`src/rtl/clock_timekeeper.sv`:
```
`default_nettype none
// ============================================================================
// Module   : clock_timekeeper
// Purpose  : Seconds/minutes/hours time-of-day counter with direct time load,
//            single alarm (hour:minute) and 12/24-hour display conversion.
// Revision : 1.0 - initial release
// ----------------------------------------------------------------------------
// Ports
//   Clk_1sec   in   1   single system clock, rising edge active
//   reset      in   1   synchronous active-high reset
//   tick_en    in   1   one-cycle time advance strobe
//   set_en     in   1   load time from set_sec/set_min/set_hr
//   set_sec    in   SW  time load value, seconds
//   set_min    in   MW  time/alarm load value, minutes
//   set_hr     in   HW  time/alarm load value, hours
//   alm_wr     in   1   load alarm from set_min/set_hr
//   alm_en     in   1   alarm arm
//   mode12     in   1   12-hour display select
//   seconds    out  SW  current seconds
//   minutes    out  MW  current minutes
//   hours      out  HW  current hours, 24-hour form
//   disp_hr    out  HW  display hour (12- or 24-hour form)
//   pm         out  1   afternoon flag (12-hour mode only)
//   day_wrap   out  1   one-cycle pulse when a tick reaches 0:0:0
//   alm_hit    out  1   one-cycle pulse when a tick reaches the alarm time
//   set_err    out  1   one-cycle pulse on an out-of-range load field
// ============================================================================
module clock_timekeeper #(
  parameter int SEC_MAX = 60,
  parameter int MIN_MAX = 60,
  parameter int HR_MAX  = 24,
  parameter int SW      = $clog2(SEC_MAX),
  parameter int MW      = $clog2(MIN_MAX),
  parameter int HW      = $clog2(HR_MAX)
) (
  input  logic          Clk_1sec,
  input  logic          reset,
  input  logic          tick_en,
  input  logic          set_en,
  input  logic [SW-1:0] set_sec,
  input  logic [MW-1:0] set_min,
  input  logic [HW-1:0] set_hr,
  input  logic          alm_wr,
  input  logic          alm_en,
  input  logic          mode12,
  output logic [SW-1:0] seconds,
  output logic [MW-1:0] minutes,
  output logic [HW-1:0] hours,
  output logic [HW-1:0] disp_hr,
  output logic          pm,
  output logic          day_wrap,
  output logic          alm_hit,
  output logic          set_err
);

  localparam logic [SW-1:0] c_SEC_LAST = SW'(SEC_MAX - 1);
  localparam logic [MW-1:0] c_MIN_LAST = MW'(MIN_MAX - 1);
  localparam logic [HW-1:0] c_HR_LAST  = HW'(HR_MAX - 1);
  localparam logic [HW-1:0] c_HR_HALF  = HW'(HR_MAX / 2);

  // Time and alarm state
  logic [SW-1:0] r_sec;
  logic [MW-1:0] r_min;
  logic [HW-1:0] r_hr;
  logic [MW-1:0] r_alm_min;
  logic [HW-1:0] r_alm_hr;
  logic          r_day_wrap;
  logic          r_alm_hit;
  logic          r_set_err;

  // Carry chain and next-tick values
  logic          w_sec_wrap;
  logic          w_min_wrap;
  logic          w_hr_wrap;
  logic [SW-1:0] w_sec_nxt;
  logic [MW-1:0] w_min_nxt;
  logic [HW-1:0] w_hr_nxt;
  logic          w_tick;

  // Range-checked load values
  logic          w_sec_bad;
  logic          w_min_bad;
  logic          w_hr_bad;
  logic [SW-1:0] w_ld_sec;
  logic [MW-1:0] w_ld_min;
  logic [HW-1:0] w_ld_hr;

  always_comb begin
    w_sec_wrap = (r_sec == c_SEC_LAST);
    w_min_wrap = w_sec_wrap && (r_min == c_MIN_LAST);
    w_hr_wrap  = w_min_wrap && (r_hr == c_HR_LAST);

    w_sec_nxt = w_sec_wrap ? '0 : r_sec + 1'b1;
    w_min_nxt = r_min;
    if (w_sec_wrap) begin
      w_min_nxt = (r_min == c_MIN_LAST) ? '0 : r_min + 1'b1;
    end
    w_hr_nxt = r_hr;
    if (w_min_wrap) begin
      w_hr_nxt = (r_hr == c_HR_LAST) ? '0 : r_hr + 1'b1;
    end

    // A load in the same cycle discards the tick entirely
    w_tick = tick_en && !set_en;
  end

  // Each field is zeroed independently when it is out of range
  always_comb begin
    w_sec_bad = (set_sec > c_SEC_LAST);
    w_min_bad = (set_min > c_MIN_LAST);
    w_hr_bad  = (set_hr  > c_HR_LAST);
    w_ld_sec  = w_sec_bad ? '0 : set_sec;
    w_ld_min  = w_min_bad ? '0 : set_min;
    w_ld_hr   = w_hr_bad  ? '0 : set_hr;
  end

  always_ff @(posedge Clk_1sec) begin
    if (reset) begin
      r_sec      <= '0;
      r_min      <= '0;
      r_hr       <= '0;
      r_alm_min  <= '0;
      r_alm_hr   <= '0;
      r_day_wrap <= 1'b0;
      r_alm_hit  <= 1'b0;
      r_set_err  <= 1'b0;
    end else begin
      r_day_wrap <= 1'b0;
      r_alm_hit  <= 1'b0;

      if (set_en) begin
        r_sec <= w_ld_sec;
        r_min <= w_ld_min;
        r_hr  <= w_ld_hr;
      end else if (w_tick) begin
        r_sec      <= w_sec_nxt;
        r_min      <= w_min_nxt;
        r_hr       <= w_hr_nxt;
        r_day_wrap <= w_hr_wrap;
        // Compared against the alarm held before any same-cycle alm_wr
        r_alm_hit  <= alm_en && (w_sec_nxt == '0) &&
                      (w_min_nxt == r_alm_min) && (w_hr_nxt == r_alm_hr);
      end

      if (alm_wr) begin
        r_alm_min <= w_ld_min;
        r_alm_hr  <= w_ld_hr;
      end

      r_set_err <= (set_en && (w_sec_bad || w_min_bad || w_hr_bad)) ||
                   (alm_wr && (w_min_bad || w_hr_bad));
    end
  end

  // 12-hour display: hours 0 and H both show as H, afternoon folds down by H
  always_comb begin
    disp_hr = r_hr;
    pm      = 1'b0;
    if (mode12) begin
      pm = (r_hr >= c_HR_HALF);
      if ((r_hr == '0) || (r_hr == c_HR_HALF)) begin
        disp_hr = c_HR_HALF;
      end else if (r_hr > c_HR_HALF) begin
        disp_hr = r_hr - c_HR_HALF;
      end
    end
  end

  assign seconds  = r_sec;
  assign minutes  = r_min;
  assign hours    = r_hr;
  assign day_wrap = r_day_wrap;
  assign alm_hit  = r_alm_hit;
  assign set_err  = r_set_err;

endmodule
`default_nettype wire
```
`config.mk`:
```
export PLATFORM = ihp-sg13g2
export DESIGN_NAME = clock_timekeeper
export DESIGN_NICKNAME = d
export VERILOG_FILES = /design/src/rtl/clock_timekeeper.sv
export SDC_FILE = /design/constraint.sdc
export NUM_CORES = 1
export LEC_CHECK = 0
export BUFFER_PORTS_ARGS = -buffer_cell sg13g2_buf_2
export CAP_MARGIN = 30
export CORE_UTILIZATION = 55
export CTS_CLUSTER_SIZE = 5
export DETAILED_ROUTE_END_ITERATION = 6
export GPL_TIMING_DRIVEN = 0
export PLACE_DENSITY = 0.88
export SKIP_LAST_GASP = 1
export SYNTH_ARGS = -nofsm -noshare
export SYNTH_HDL_FRONTEND = slang
export SYNTH_SLANG_ARGS = --single-unit
export TNS_END_PERCENT = 5
```
`constraint.sdc`:
```
create_clock -name Clk_1sec -period 1.92 [get_ports Clk_1sec]
set_input_delay 0.192 -clock Clk_1sec [delete_from_list [all_inputs] [get_ports Clk_1sec]]
set_output_delay 0.192 -clock Clk_1sec [all_outputs]
set_load 0.1 [all_outputs]
```
`ihp-sg13g2_excerpts/config.mk`:
```
# Some lines of ihp-sg13g2/config.mk
# A value set with ?= is a default, which the design's own settings replace.
export DONT_USE_CELLS += \
sg13g2_lgcp_1 \
sg13g2_sighold \
sg13g2_slgcp_1 \
sg13g2_dfrbp_2
export CORE_MARGIN ?= 17.5
export PLACE_DENSITY ?= 0.65
export MIN_ROUTING_LAYER    ?= Metal2
export MAX_ROUTING_LAYER    ?= Metal5
```
`ihp-sg13g2_excerpts/tech.lef`:
```
# Some lines of ihp-sg13g2/lef/sg13g2_tech.lef
LAYER Metal2
  TYPE ROUTING ;
  DIRECTION VERTICAL ;
  PITCH 0.48 ;
  WIDTH 0.20 ;
END Metal2
LAYER Metal3
  TYPE ROUTING ;
  DIRECTION HORIZONTAL ;
  PITCH 0.42 ;
  WIDTH 0.20 ;
END Metal3
LAYER Metal4
  TYPE ROUTING ;
  DIRECTION VERTICAL ;
  PITCH 0.48 ;
  WIDTH 0.20 ;
END Metal4
LAYER Metal5
  TYPE ROUTING ;
  DIRECTION HORIZONTAL ;
  PITCH 0.42 ;
  WIDTH 0.20 ;
END Metal5
# Some lines of ihp-sg13g2/lef/sg13g2_stdcell.lef
SITE CoreSite
  CLASS CORE ;
  SIZE 0.48 BY 3.78 ;
END CoreSite
```
`ihp-sg13g2_excerpts/setRC.tcl`:
```
# Some lines of ihp-sg13g2/setRC.tcl
# Resistance in kohm and capacitance in pF, per um of wire. Final timing uses extracted values instead.
set_layer_rc -layer Metal2 -resistance 2.53519E-03 -capacitance 1.69121E-04
set_layer_rc -layer Metal3 -resistance 1.54329E-03 -capacitance 1.82832E-04
set_layer_rc -layer Metal4 -resistance 6.31424E-04 -capacitance 1.66454E-04
set_layer_rc -layer Metal5 -resistance 6.84051E-04 -capacitance 8.57431E-05
set_wire_rc -signal -resistance 2.07259E-03 -capacitance 1.73072E-04
set_wire_rc -clock -resistance 2.48603E-03 -capacitance 1.44812E-04
```
`ihp-sg13g2_excerpts/cells.lib`:
```
/* An excerpt, not the whole library; the values are those that the flow read. It holds, for a
   selection of cell families, the type with the most instances after synthesis of run 1. Some cells
   of the worst setup path after synthesis of run 1 are included. Delay tables are given for some
   arcs of that path. Everything else is left out. */
/* ihp-sg13g2/lib/sg13g2_stdcell_typ_1p20V_25C.lib */
library (sg13g2_stdcell_typ_1p20V_25C) {
  delay_model : table_lookup;
  capacitive_load_unit (1,pf);
  leakage_power_unit : "1pW";
  time_unit : "1ns";
  voltage_unit : "1V";
  nom_temperature : 25;
  nom_voltage : 1.2;
  operating_conditions (sg13g2_stdcell_typ_1p20V_25C) {
    process : 1;
    temperature : 25;
    voltage : 1.2;
  }
  lu_table_template (TIMING_DELAY_7x7ds1) {
    variable_1 : input_net_transition;
    variable_2 : total_output_net_capacitance;
  }
  cell (sg13g2_a21oi_1) {
    area : 9.072;
    cell_leakage_power : 114.477;
    pin (Y) {
      direction : "output";
      function : "!((A1*A2)+B1)";
      max_capacitance : 0.3;
    }
    pin (A1) {
      direction : "input";
      capacitance : 0.00301392;
    }
    pin (A2) {
      direction : "input";
      capacitance : 0.00304949;
    }
    pin (B1) {
      direction : "input";
      capacitance : 0.00287829;
    }
  }
  cell (sg13g2_and3_1) {
    area : 12.7008;
    pin (X) {
      direction : "output";
      function : "(A*B*C)";
      max_capacitance : 0.3;
      timing () {
        related_pin : "C";
        timing_sense : positive_unate;
        timing_type : combinational;
        cell_fall (TIMING_DELAY_7x7ds1) {
          index_1 ("0.0186, 0.0966, 0.174, 0.3294, 0.6408, 1.263, 2.5074");
          index_2 ("0.001, 0.0234, 0.039, 0.0648, 0.108, 0.18, 0.3");
          values ( \
            "0.0691248, 0.127808, 0.163167, 0.220994, 0.317289, 0.477243, 0.743771", \
            "0.107598, 0.167, 0.202496, 0.260353, 0.356611, 0.516647, 0.782975", \
            "0.133672, 0.194448, 0.230026, 0.287952, 0.384342, 0.544417, 0.810937", \
            "0.171955, 0.236009, 0.271603, 0.329525, 0.425936, 0.586035, 0.852555", \
            "0.224921, 0.29634, 0.33174, 0.389874, 0.486123, 0.646142, 0.912649", \
            "0.289271, 0.372907, 0.411, 0.468294, 0.564599, 0.724253, 0.990121", \
            "0.369636, 0.471019, 0.512221, 0.572568, 0.667637, 0.828499, 1.09372" \
          );
        }
      }
    }
    pin (A) {
      direction : "input";
      capacitance : 0.00253572;
    }
    pin (B) {
      direction : "input";
      capacitance : 0.00251441;
    }
    pin (C) {
      direction : "input";
      capacitance : 0.00252248;
    }
  }
  cell (sg13g2_dfrbpq_1) {
    area : 48.9888;
    cell_leakage_power : 510.516;
    pin (Q) {
      direction : "output";
      function : "IQ";
      max_capacitance : 0.3;
    }
    pin (CLK) {
      direction : "input";
      capacitance : 0.00276968;
    }
    pin (D) {
      direction : "input";
      capacitance : 0.00141962;
    }
    pin (RESET_B) {
      direction : "input";
      capacitance : 0.00508666;
    }
    ff (IQ,IQN) {
      clear : "RESET_B'";
      clocked_on : "CLK";
      next_state : "D";
    }
  }
  cell (sg13g2_nand2_1) {
    area : 7.2576;
    pin (Y) {
      direction : "output";
      function : "!(A*B)";
      max_capacitance : 0.3;
      timing () {
        related_pin : "A";
        timing_sense : negative_unate;
        timing_type : combinational;
        cell_fall (TIMING_DELAY_7x7ds1) {
          index_1 ("0.0186, 0.0966, 0.174, 0.3294, 0.6408, 1.263, 2.5074");
          index_2 ("0.001, 0.0234, 0.039, 0.0648, 0.108, 0.18, 0.3");
          values ( \
            "0.0301493, 0.124142, 0.187883, 0.29313, 0.469409, 0.762919, 1.25192", \
            "0.0529312, 0.165599, 0.230177, 0.335584, 0.511926, 0.805905, 1.2946", \
            "0.0657727, 0.201198, 0.27019, 0.377409, 0.55381, 0.84744, 1.33675", \
            "0.083334, 0.257155, 0.338092, 0.455491, 0.636576, 0.930417, 1.41947", \
            "0.108238, 0.339725, 0.442995, 0.58445, 0.789091, 1.09727, 1.58804", \
            "0.142924, 0.458353, 0.594399, 0.778627, 1.03151, 1.38982, 1.91688", \
            "0.191579, 0.617376, 0.80621, 1.05328, 1.38733, 1.84044, 2.47157" \
          );
        }
      }
    }
    pin (A) {
      direction : "input";
      capacitance : 0.00288593;
    }
    pin (B) {
      direction : "input";
      capacitance : 0.00297812;
    }
  }
  cell (sg13g2_nand3_1) {
    area : 9.072;
    cell_leakage_power : 87.1848;
    pin (Y) {
      direction : "output";
      function : "!(A*B*C)";
      max_capacitance : 0.3;
    }
    pin (A) {
      direction : "input";
      capacitance : 0.00287977;
    }
    pin (B) {
      direction : "input";
      capacitance : 0.00300949;
    }
    pin (C) {
      direction : "input";
      capacitance : 0.00297917;
    }
  }
  cell (sg13g2_nor2_1) {
    area : 7.2576;
    cell_leakage_power : 82.9235;
    pin (Y) {
      direction : "output";
      function : "!(A+B)";
      max_capacitance : 0.3;
    }
    pin (A) {
      direction : "input";
      capacitance : 0.00304068;
    }
    pin (B) {
      direction : "input";
      capacitance : 0.00291906;
    }
  }
  cell (sg13g2_o21ai_1) {
    area : 9.072;
    cell_leakage_power : 126.64;
    pin (Y) {
      direction : "output";
      function : "!((A1+A2)*B1)";
      max_capacitance : 0.3;
    }
    pin (A1) {
      direction : "input";
      capacitance : 0.00337155;
    }
    pin (A2) {
      direction : "input";
      capacitance : 0.0033406;
    }
    pin (B1) {
      direction : "input";
      capacitance : 0.00320963;
    }
  }
}
```
The excerpt's cells in the synthesized netlist of run 1.
Instances and area: a21oi_1 (count 32, total area 290.3 um2); nand3_1 (count 32, total area 290.3 um2); dfrbpq_1 (count 31, total area 1518.7 um2); o21ai_1 (count 30, total area 272.2 um2); nor2_1 (count 28, total area 203.2 um2); nand2_1 (count 15, total area 108.9 um2); and3_1 (count 7, total area 88.9 um2); types not in the excerpt (24) (count 137, total area 1453.0 um2); total (count 312, total area 4225.4 um2).

Slew, load and delay along the worst setup path after synthesis of run 1. No wires, ideal clock.

Path kind: flip-flop to output port. Clock arrival at the launching flip-flop: 0.0000 ns.

Arcs: dfrbpq_1 (arc CLK -> Q, transitions rise -> rise, input slew 0.0000 ns, fanout 2, load capacitance 0.1023 pF, arc delay 0.4314 ns); buf_1 (arc A -> X, transitions rise -> rise, input slew 0.4194 ns, fanout 10, load capacitance 0.0298 pF, arc delay 0.2338 ns); nand2_1 (arc A -> Y, transitions rise -> fall, input slew 0.1323 ns, fanout 3, load capacitance 0.0088 pF, arc delay 0.1017 ns); and3_1 (arc C -> X, transitions fall -> fall, input slew 0.0798 ns, fanout 1, load capacitance 0.0033 pF, arc delay 0.1053 ns); o21ai_1 (arc A1 -> Y, transitions fall -> rise, input slew 0.0246 ns, fanout 1, load capacitance 0.1000 pF, arc delay 0.7523 ns).

Data arrival time: 1.6247 ns. Data required time: 1.7280 ns. Slack: 0.1033 ns.

==> impl_metrics.csv, run 1 <==
group,metric,value,unit
synthesis,synth_cell_type_count,31,
global_routing,gr-total-overflow,0,
drt,wl_per_cell,23.9,um
global_routing,busiest_layer,"Metal2",
place,globalplace.congestion,0.520,
setup_path,timing.critical_path.required,2.02,ns
clock_tree,cts_setup_buffers,0,
timing,final-max-slew-violation-count,0,
global_routing,grt_use_metal4,0.00215,
setup_path,path_cells,"buf_8 > buf_1 > nand3_1 > nor3_1 > and2_1 > a221oi_1 > a221oi_1 > and4_1",
floorplanning,start_util,0.582,
drt,initialDrtViolationCount,225,
hold_path,hold_end,"hours[1]",
setup_path,timing.rr.end,"alm_hit",
power_and_ir_drop,powerDensity,312,mW/mm2
cells_and_area,fill_cells,370,
global_routing,grt_pass1_wl,16.3,mm
timing,post-route-period-util,0.892,
clock_tree,cts_buffers,9,
timing,drv_fanout,0,
timing,slew_headroom,0.844,
setup_path,startpoint_type,"flip-flop",
power_and_ir_drop,ir_drop,0.00411,V
place,place_area,0.00503,mm2
place,dp_hpwl,8.11,mm
setup_path,rr_worst_depth,8,
floorplanning,pin_count,50,
cells_and_area,final_util,0.716,
global_routing,antenna_found_initial,0,
synthesis,synth_ff_type,"dfrbpq_1",
timing,setup_ws,0.207,ns
clock_tree,cts_tree,"built",
clock_tree,clock_latency,0.22,ns
synthesis,syn_inst,312,
floorplanning,die_w,123,um
global_routing,grt_max_degree,9,
timing,worst_pin_slew,0.391,ns
cells_and_area,area_growth,23.1,%
timing,post-route-min-period,1.71,ns
timing,clock_skew,0.00561,ns
cells_and_area,final_common_cell,"buf_2",
global_routing,grt_usage,0.0938,
hold_path,min_from,"reset",
drt,dr.pass1.iters,4,
global_routing,grtUsagemetal3,0.142,
place,port_buffers,48,
setup_path,path_max_fanout,8,
timing,rsz0062_at_grt,"false",
drt,avgViaCountPerCell,6.24,
drt,drc,0,
drt,wl,10.2,mm
synthesis,syn_area,0.00423,mm2
cells_and_area,seqCellArea,0.00152,mm2
cells_and_area,diodes,0,
drt,num_vias,2653,
setup_path,r2r_setup_slack,0.21,ns
synthesis,ys_seq_elements,31,
clock_tree,cts.clk_slew.worst_paths,0.04,ns
power_and_ir_drop,p_total,1.62,mW
place,dpl_worst_slack,0.114,ns
hold_path,worstHoldPathType,"primary input to flip-flop",
flow_run,maxCapViolCount,0,
timing,hold_violations,0,
power_and_ir_drop,leakagePower,152,nW
setup_path,crit_type,"flip-flop to flip-flop",
hold_path,min_path_cells,2,
cells_and_area,final_cell_mix,"49 x buf_2, 42 x buf_1, 32 x a21oi_1, 32 x nand3_1",
cells_and_area,postLayoutCellArea,0.00520,mm2
setup_path,regToRegStartpoint,"minutes[3]",
floorplanning,taps,0,
cells_and_area,multi_input_area,0.00244,mm2
outcome,status,"complete, no violations",
global_routing,use_metal2,0.244,
cells_and_area,drive_above_1_share,0.155,
synthesis,yosysWarnings,1,
clock_tree,clkSinkCount,31,
setup_path,slowest_delay,0.37,ns
clock_tree,cts_resized,0,
clock_tree,htreeDepth,3,
timing,fmax,584,MHz
drt,detail-route-antenna-nets,0,
setup_path,crit_path_top_delay_cell,"nor3_1",
clock_tree,clockBufferDepth,2,
cells_and_area,finalNetCount,450,
setup_path,cp.arrival,1.82,ns
setup_path,cp_common_cell,"a221oi_1",
timing,finalSetupTns,0,ns
clock_tree,clockRootBuffer,"buf_4",
clock_tree,hold_buffers,0,
timing,setup_viol,0,
setup_path,critPathCaptureType,"flip-flop",
floorplanning,fp.dieH,123,um
global_routing,grt_pass1_vias,2610,
synthesis,synth_area_per_cell,13.5,um2
synthesis,ys_seq_area_frac,0.359,
floorplanning,num_rows,22,
floorplanning,die_area,0.0150,mm2
floorplanning,coreArea,0.00726,mm2
==> area by class of cell <==
class | instances | share of cell area
multi-input cells | 245 | 0.468
repair buffers | 73 | 0.120
tie cells | 31 | 0.0432
flip-flops and latches | 31 | 0.292
clock inverters | 1 | 0.00105
inverters | 14 | 0.0146
plain buffers | 21 | 0.0359
clock buffers | 9 | 0.0251
==> per-layer routing <==
metal | share of wire | wire length (um)
Metal2 | 0.51 | 5150
Metal3 | 0.42 | 4240
Metal4 | 0.071 | 719
Metal5 | 0.0061 | 62
==> power breakdown <==
part | internal (mW) | switching (mW) | total [mW]
combinational | 0.106 | 0.252 | 0.357
clock | 0.173 | 0.157 | 0.329
sequential | 0.913 | 0.0237 | 0.936
total | 1.19 | 0.432 | 1.62
==> cell families after synthesis <==
family                    after synthesis  synth area share
other                                   1           0.00172
and+or+nand+nor                       145             0.319
xor gates and xnor gates               18            0.0618
buffers and inverters                  35            0.0623
AOI/OAI and AO/OA                      78             0.179
muxes                                   4            0.0172
DFF                                    31             0.359
==> through the flow <==
step,hold slack (ns),std cells
after global placement,0.312,390
after detailed placement,0.315,411
after CTS,0.138,421
after global routing,0.141,425
final,0.148,425
after floorplan,0.292,342
==> state kept, by name, summed over array words and instances (netlist names) <==
name / count
minutes: 6
r_alm_min: 6
seconds: 6
hours: 5
r_alm_hr: 5
alm_hit: 1
day_wrap: 1
set_err: 1
==> critical path: cells and delay by family, from the launching register on <==
family	cells	cell delay [ns]
buf+inv	2	0.23
simple gates	4	0.92
flops	1	0.20
compound gates	2	0.25
==> synthesized netlist by cell type, types with 3 or more instances <==
| cell type | n | area share |
|---|---|---|
| a21oi_1 | 32 | 0.069 |
| a21o_1 | 3 | 0.0090 |
| inv_1 | 14 | 0.018 |
| dfrbpq_1 | 31 | 0.36 |
| nor2b_1 | 4 | 0.0086 |
| nand2_1 | 15 | 0.026 |
| nor3_1 | 19 | 0.041 |
| nand2b_1 | 13 | 0.028 |
| a221oi_1 | 4 | 0.014 |
| and2_1 | 8 | 0.017 |
| nand4_1 | 6 | 0.015 |
| o21ai_1 | 30 | 0.064 |
| buf_1 | 18 | 0.031 |
| a22oi_1 | 9 | 0.023 |
| nand3_1 | 32 | 0.069 |
| xor2_1 | 5 | 0.017 |
| nor2_1 | 28 | 0.048 |
| xnor2_1 | 13 | 0.045 |
| mux2_1 | 4 | 0.017 |
| and3_1 | 7 | 0.021 |
==> worst max path at each step <==
stage,cells after the start,from,slack [ns],endpoint
6_report,8,minutes[3],0.21,alm_hit
3_3_place_gp,6,seconds[4],0.32,alm_hit
4_1_cts,8,seconds[5],0.09,alm_hit
2_1_floorplan,4,hours[4],0.10,disp_hr[3]
5_1_grt,8,minutes[3],0.03,alm_hit
3_5_place_dp,8,seconds[5],0.11,alm_hit
No activity file was read; power rests on OpenSTA's default activity.
==> run 2: changes to the inputs <==
Settings changed: CORE_UTILIZATION 55 to 39, PLACE_DENSITY 0.88 to 0.67.
==> impl_metrics.csv, run 2 (synthesized netlist as in run 1, its figures left out) <==
group,metric,value,unit
global_routing,grt_pass1_wl,16.3,mm
power_and_ir_drop,ir_drop,0.00299,V
timing,worst_pin_slew,0.296,ns
drt,initialDrtViolationCount,193,
power_and_ir_drop,powerDensity,313,mW/mm2
clock_tree,hold_buffers,0,
cells_and_area,instances_no_fill,424,
setup_path,cp.arrival,1.81,ns
floorplanning,die_area,0.0193,mm2
drt,dr_wl_metal3,4.56,mm
place,place_inst,411,
timing,post-route-period-util,0.884,
timing,hold_ws,0.146,ns
drt,avgViaCountPerCell,5.99,
setup_path,startpoint_type,"flip-flop",
timing,drv_fanout,0,
clock_tree,htreeDepth,3,
clock_tree,clockBufferDepth,2,
global_routing,grtUsagemetal3,0.115,
clock_tree,cts_tree,"built",
hold_path,worstHoldPathType,"primary input to flip-flop",
global_routing,busiest_layer,"Metal2",
place,globalplace.congestion,0.476,
global_routing,grt_use_metal4,0,
clock_tree,clock_latency,0.23,ns
place,dp_hpwl,8.51,mm
clock_tree,clockRootBuffer,"buf_4",
clock_tree,cts_buffers,9,
timing,rsz0062_at_grt,"false",
setup_path,timing.critical_path.required,2.03,ns
cells_and_area,area_growth,23.1,%
cells_and_area,final_common_cell,"buf_2",
cells_and_area,diodes,0,
global_routing,use_metal2,0.200,
setup_path,cp_common_cell,"nand4_1",
floorplanning,pin_count,50,
power_and_ir_drop,p_total,1.63,mW
timing,fmax,589,MHz
global_routing,grt_max_degree,9,
global_routing,antenna_found_initial,0,
drt,detail-route-antenna-nets,0,
timing,slew_headroom,0.882,
drt,wl,10.5,mm
drt,metal2_length,5.51,mm
timing,final-max-slew-violation-count,0,
place,port_buffers,48,
flow_run,maxCapViolCount,0,
place,dpl_worst_slack,0.0908,ns
timing,hold_violations,0,
setup_path,crit_path_top_delay_cell,"nor3_2",
global_routing,gr-total-overflow,0,
drt,dr.pass1.iters,4,
timing,clock_skew,0.00720,ns
timing,finalSetupTns,0,ns
timing,setup_ws,0.222,ns
floorplanning,start_util,0.399,
clock_tree,cts.clk_slew.worst_paths,0.04,ns
floorplanning,die_w,139,um
setup_path,path_max_fanout,8,
floorplanning,taps,0,
cells_and_area,final_cell_mix,"49 x buf_2, 41 x buf_1, 32 x a21oi_1, 32 x nand3_1",
floorplanning,coreArea,0.0106,mm2
floorplanning,fp.dieH,139,um
global_routing,grt_pass1_vias,2542,
setup_path,critPathCaptureType,"flip-flop",
drt,num_vias,2540,
drt,wl_per_cell,24.8,um
clock_tree,clkSinkCount,31,
outcome,status,"complete, no violations",
setup_path,slowest_delay,0.26,ns
cells_and_area,finalNetCount,449,
floorplanning,num_rows,27,
setup_path,crit_type,"flip-flop to flip-flop",
timing,setup_viol,0,
global_routing,grt_usage,0.0763,
drt,drc,0,
setup_path,path_cells,"buf_2 > buf_1 > nand4_1 > nor3_2 > a21o_1 > nand4_1 > nor4_2 > and4_1",
power_and_ir_drop,leakagePower,349,nW
timing,post-route-min-period,1.70,ns
cells_and_area,drive_above_1_share,0.158,
drt,metal4_length,460,um
-- run 2: cell count changes in the layout (fill, tap and decap cells not counted), sizes merged --
cell  before  now
buf      103  102
-- run 2: final timing paths --
check             depth (start not counted)         from     endpoint  slack (ns)
hold / removal                            2        reset     hours[1]        0.15
setup / recovery                          8   seconds[3]      alm_hit        0.22
setup reg to reg                          8   seconds[3]      alm_hit        0.22
hold reg to reg                           2  r_alm_hr[1]  r_alm_hr[1]        0.33
-- run 2: worst max-delay path, delay by kind of cell (launching register included) --
| family | cells | cell delay (ns) |
|---|---|---|
| buffers and inverters | 2 | 0.26 |
| and+or+nand+nor | 5 | 0.96 |
| AOI/OAI and AO/OA | 1 | 0.16 |
| DFF | 1 | 0.20 |
-- run 2: through the flow --
stage / cell area, um2 / utilization
floorplan: 4440 / -
global placement: 4880 / 0.461
detailed placement: 5030 / 0.475
CTS: 5170 / 0.488
global route: 5200 / 0.492
finish: 5200 / 0.492
-- run 2: report_power, final --
group / switching [mW] / internal (mW)
sequential: 0.0239 / 0.913
combinational: 0.253 / 0.106
clock: 0.160 / 0.173
total: 0.437 / 1.19
-- run 2: final cells by class --
cell class / count / area, um2
clock buffer: 9 / 131
timing repair buffer: 72 / 617
fill: 681 / 5380
buffer: 21 / 187
tie: 31 / 225
sequential: 31 / 1520
multi-input combinational: 245 / 2440
inverter: 14 / 76.2
clock inverter: 1 / 5.44
-- run 2: metal layers --
metal   share of wire  vias up
Metal5              0        -
Metal4          0.044        0
Metal3           0.43       94
Metal2           0.52     1127
Metal1              -     1319
-- run 2: repair_timing --
item | CTS | global route
gates resized for setup | 0 | 1
setup buffers | 0 | 3
setup endpoints to repair | 0 | 1
==> run 3: changes to the inputs <==
Settings changed: ABC_AREA from default to 1, PLACE_DENSITY 0.67 to 0.68.
==> impl_metrics.csv, run 3 <==
group,metric,value,unit
power_and_ir_drop,ir_drop,0.00376,V
global_routing,grt_usage,0.0726,
setup_path,crit_type,"flip-flop to flip-flop",
global_routing,gr-total-overflow,0,
synthesis,syn_area,0.00380,mm2
cells_and_area,postLayoutCellArea,0.00467,mm2
setup_path,rr_worst_depth,9,
power_and_ir_drop,clockPowerShare,0.217,
timing,setup_ws,0.316,ns
power_and_ir_drop,powerDensity,333,mW/mm2
synthesis,syn_inst,304,
setup_path,path_max_fanout,7,
cells_and_area,final_common_cell,"buf_2",
synthesis,yosysMostFrequentCell,"nand2_1",
timing,clock_skew,0.0103,ns
floorplanning,num_rows,25,
power_and_ir_drop,p_total,1.55,mW
global_routing,antenna_found_initial,0,
drt,wl,8.98,mm
drt,num_vias,2287,
timing,hold_ws,0.123,ns
global_routing,grt_max_degree,9,
power_and_ir_drop,p_switching,0.392,mW
cells_and_area,instances_no_fill,403,
timing,worst_pin_slew,0.649,ns
clock_tree,cts.clk_slew.worst_paths,0.04,ns
timing,post-route-min-period,1.60,ns
synthesis,yosysWarnings,1,
setup_path,critPathCaptureType,"flip-flop",
synthesis,netlist.area_leader.share,0.400,
flow_run,maxCapViolCount,0,
hold_path,worstHoldPathType,"primary input to flip-flop",
floorplanning,die_area,0.0179,mm2
power_and_ir_drop,comb_power_share,0.179,
clock_tree,htreeDepth,3,
cells_and_area,final_util,0.502,
synthesis,synth_top_area_cell,"dfrbpq_1",
synthesis,synth_ff_type,"dfrbpq_1",
drt,detail-route-antenna-nets,0,
synthesis,ys_seq_area_frac,0.400,
drt,avgViaCountPerCell,5.67,
synthesis,netlist_top_cells_count,"48 x nand2_1, 45 x inv_1, 33 x a21oi_1, 31 x dfrbpq_1, 28 x nor2_1",
clock_tree,cts_setup_buffers,0,
clock_tree,cts_buffers,9,
setup_path,regToRegStartpoint,"seconds[0]",
timing,rsz0062_at_grt,"false",
setup_path,timing.rr.end,"alm_hit",
drt,dr.pass1.iters,4,
clock_tree,clkSinkCount,31,
setup_path,crit_path_top_delay_cell,"nand4_1",
cells_and_area,finalNetCount,428,
timing,post-route-period-util,0.835,
timing,setup_viol,0,
drt,wl_per_cell,22.3,um
timing,fmax,624,MHz
drt,initialDrtViolationCount,207,
place,place_area,0.00454,mm2
outcome,status,"complete, no violations",
setup_path,r2r_setup_slack,0.32,ns
power_and_ir_drop,intPower,1.16,mW
drt,drc,0,
setup_path,slowest_delay,0.27,ns
cells_and_area,diodes,0,
clock_tree,clockRootBuffer,"buf_4",
global_routing,grt_pass1_wl,14.3,mm
floorplanning,start_util,0.409,
clock_tree,cts_resized,0,
floorplanning,die_w,134,um
floorplanning,coreArea,0.00930,mm2
setup_path,cp-startpoint,"seconds[0]",
clock_tree,clockBufferDepth,2,
place,dp_hpwl,7.12,mm
synthesis,synth_area_per_cell,12.5,um2
setup_path,cp.arrival,1.68,ns
synthesis,synth_cell_type_count,21,
timing,drv_fanout,0,
global_routing,grt_pass1_vias,2329,
setup_path,path_cells,"nand2_2 > inv_1 > nand4_1 > o21ai_1 > nand2_1 > xnor2_1 > nor2_1 > nand3_1 > nor3_1",
floorplanning,fp.dieH,134,um
cells_and_area,drive_above_1_share,0.156,
place,place_inst,393,
setup_path,timing.critical_path.required,2.00,ns
clock_tree,hold_buffers,0,
synthesis,ys_seq_elements,31,
power_and_ir_drop,power_frac_seq,0.604,
setup_path,startpoint_type,"flip-flop",
floorplanning,pin_count,50,
place,globalplace.congestion,0.495,
timing,final-max-slew-violation-count,0,
place,port_buffers,49,
cells_and_area,fill_cells,596,
setup_path,endpoint,"alm_hit",
power_and_ir_drop,leakagePower,301,nW
clock_tree,clock_latency,0.23,ns
clock_tree,cts_tree,"built",
cells_and_area,area_growth,22.9,%
place,dpl_worst_slack,0.315,ns
timing,hold_violations,0,
timing,finalSetupTns,0,ns
synthesis,synthTopCellsByArea,"dfrbpq_1 40%, nand2_1 9.2%, a21oi_1 7.9%",
floorplanning,taps,0,
power_and_ir_drop,switching_share,0.252,
cells_and_area,final_cell_mix,"49 x buf_2, 48 x nand2_1, 46 x inv_1",
timing,slew_headroom,0.741,
==> run 3: power by group through the flow <==
stage | Combinational [mW] | Clock [mW] | Sequential (mW)
global route | 0.301 | 0.380 | 0.942
detailed placement | 0.277 | 0 | 0.948
global placement | 0.267 | 0 | 0.948
CTS | 0.278 | 0.348 | 0.938
floorplan | 0.131 | 0 | 1.01
finish | 0.279 | 0.337 | 0.939
==> run 3: cell families after synthesis <==
| family | Yosys count | share of synthesized area |
|---|---|---|
| flip-flops | 31 | 0.400 |
| XOR/XNOR | 11 | 0.0420 |
| AO/OA/AOI/OAI | 74 | 0.184 |
| buffers and inverters | 56 | 0.0855 |
| AND/OR/NAND/NOR | 131 | 0.287 |
| other | 1 | 0.00191 |
==> run 3: per-layer routing <==
metal | up-vias | wire, um | GRT usage
Metal2 | 1022 | 4640 | 0.185
Metal4 | 0 | 380 | 0
Metal5 | - | 0 | 0
Metal1 | 1196 | - | -
Metal3 | 69 | 3960 | 0.114
==> run 3: worst min-delay path by stage <==
stage / startpoint / to / slack [ns] / cells past startpoint
2_1_floorplan: reset / seconds[0] / 0.24 / 1
3_3_place_gp: r_alm_hr[3] / r_alm_hr[3] / 0.33 / 2
3_5_place_dp: r_alm_min[0] / r_alm_min[0] / 0.33 / 2
4_1_cts: reset / seconds[3] / 0.11 / 2
5_1_grt: reset / seconds[3] / 0.11 / 2
6_report: reset / seconds[2] / 0.12 / 2
==> run 3: critical path: cells and delay by family (launching register included) <==
kind                      cells  cell delay, ns
AOI/OAI and AO/OA             1            0.20
xor gates and xnor gates      1            0.10
buffers and inverters         1            0.09
DFF                           1            0.23
and+or+nand+nor               6            0.84
==> run 3: final cells by class <==
class / count / area (um2) / share of cell area
multi-input combinational: 216 / 1950 / 0.417
sequential: 31 / 1520 / 0.325
timing repair buffer: 59 / 517 / 0.111
inverter: 45 / 245 / 0.0524
tie: 31 / 225 / 0.0482
clock buffer: 9 / 131 / 0.0280
buffer: 11 / 79.8 / 0.0171
clock inverter: 1 / 5.44 / 0.00117
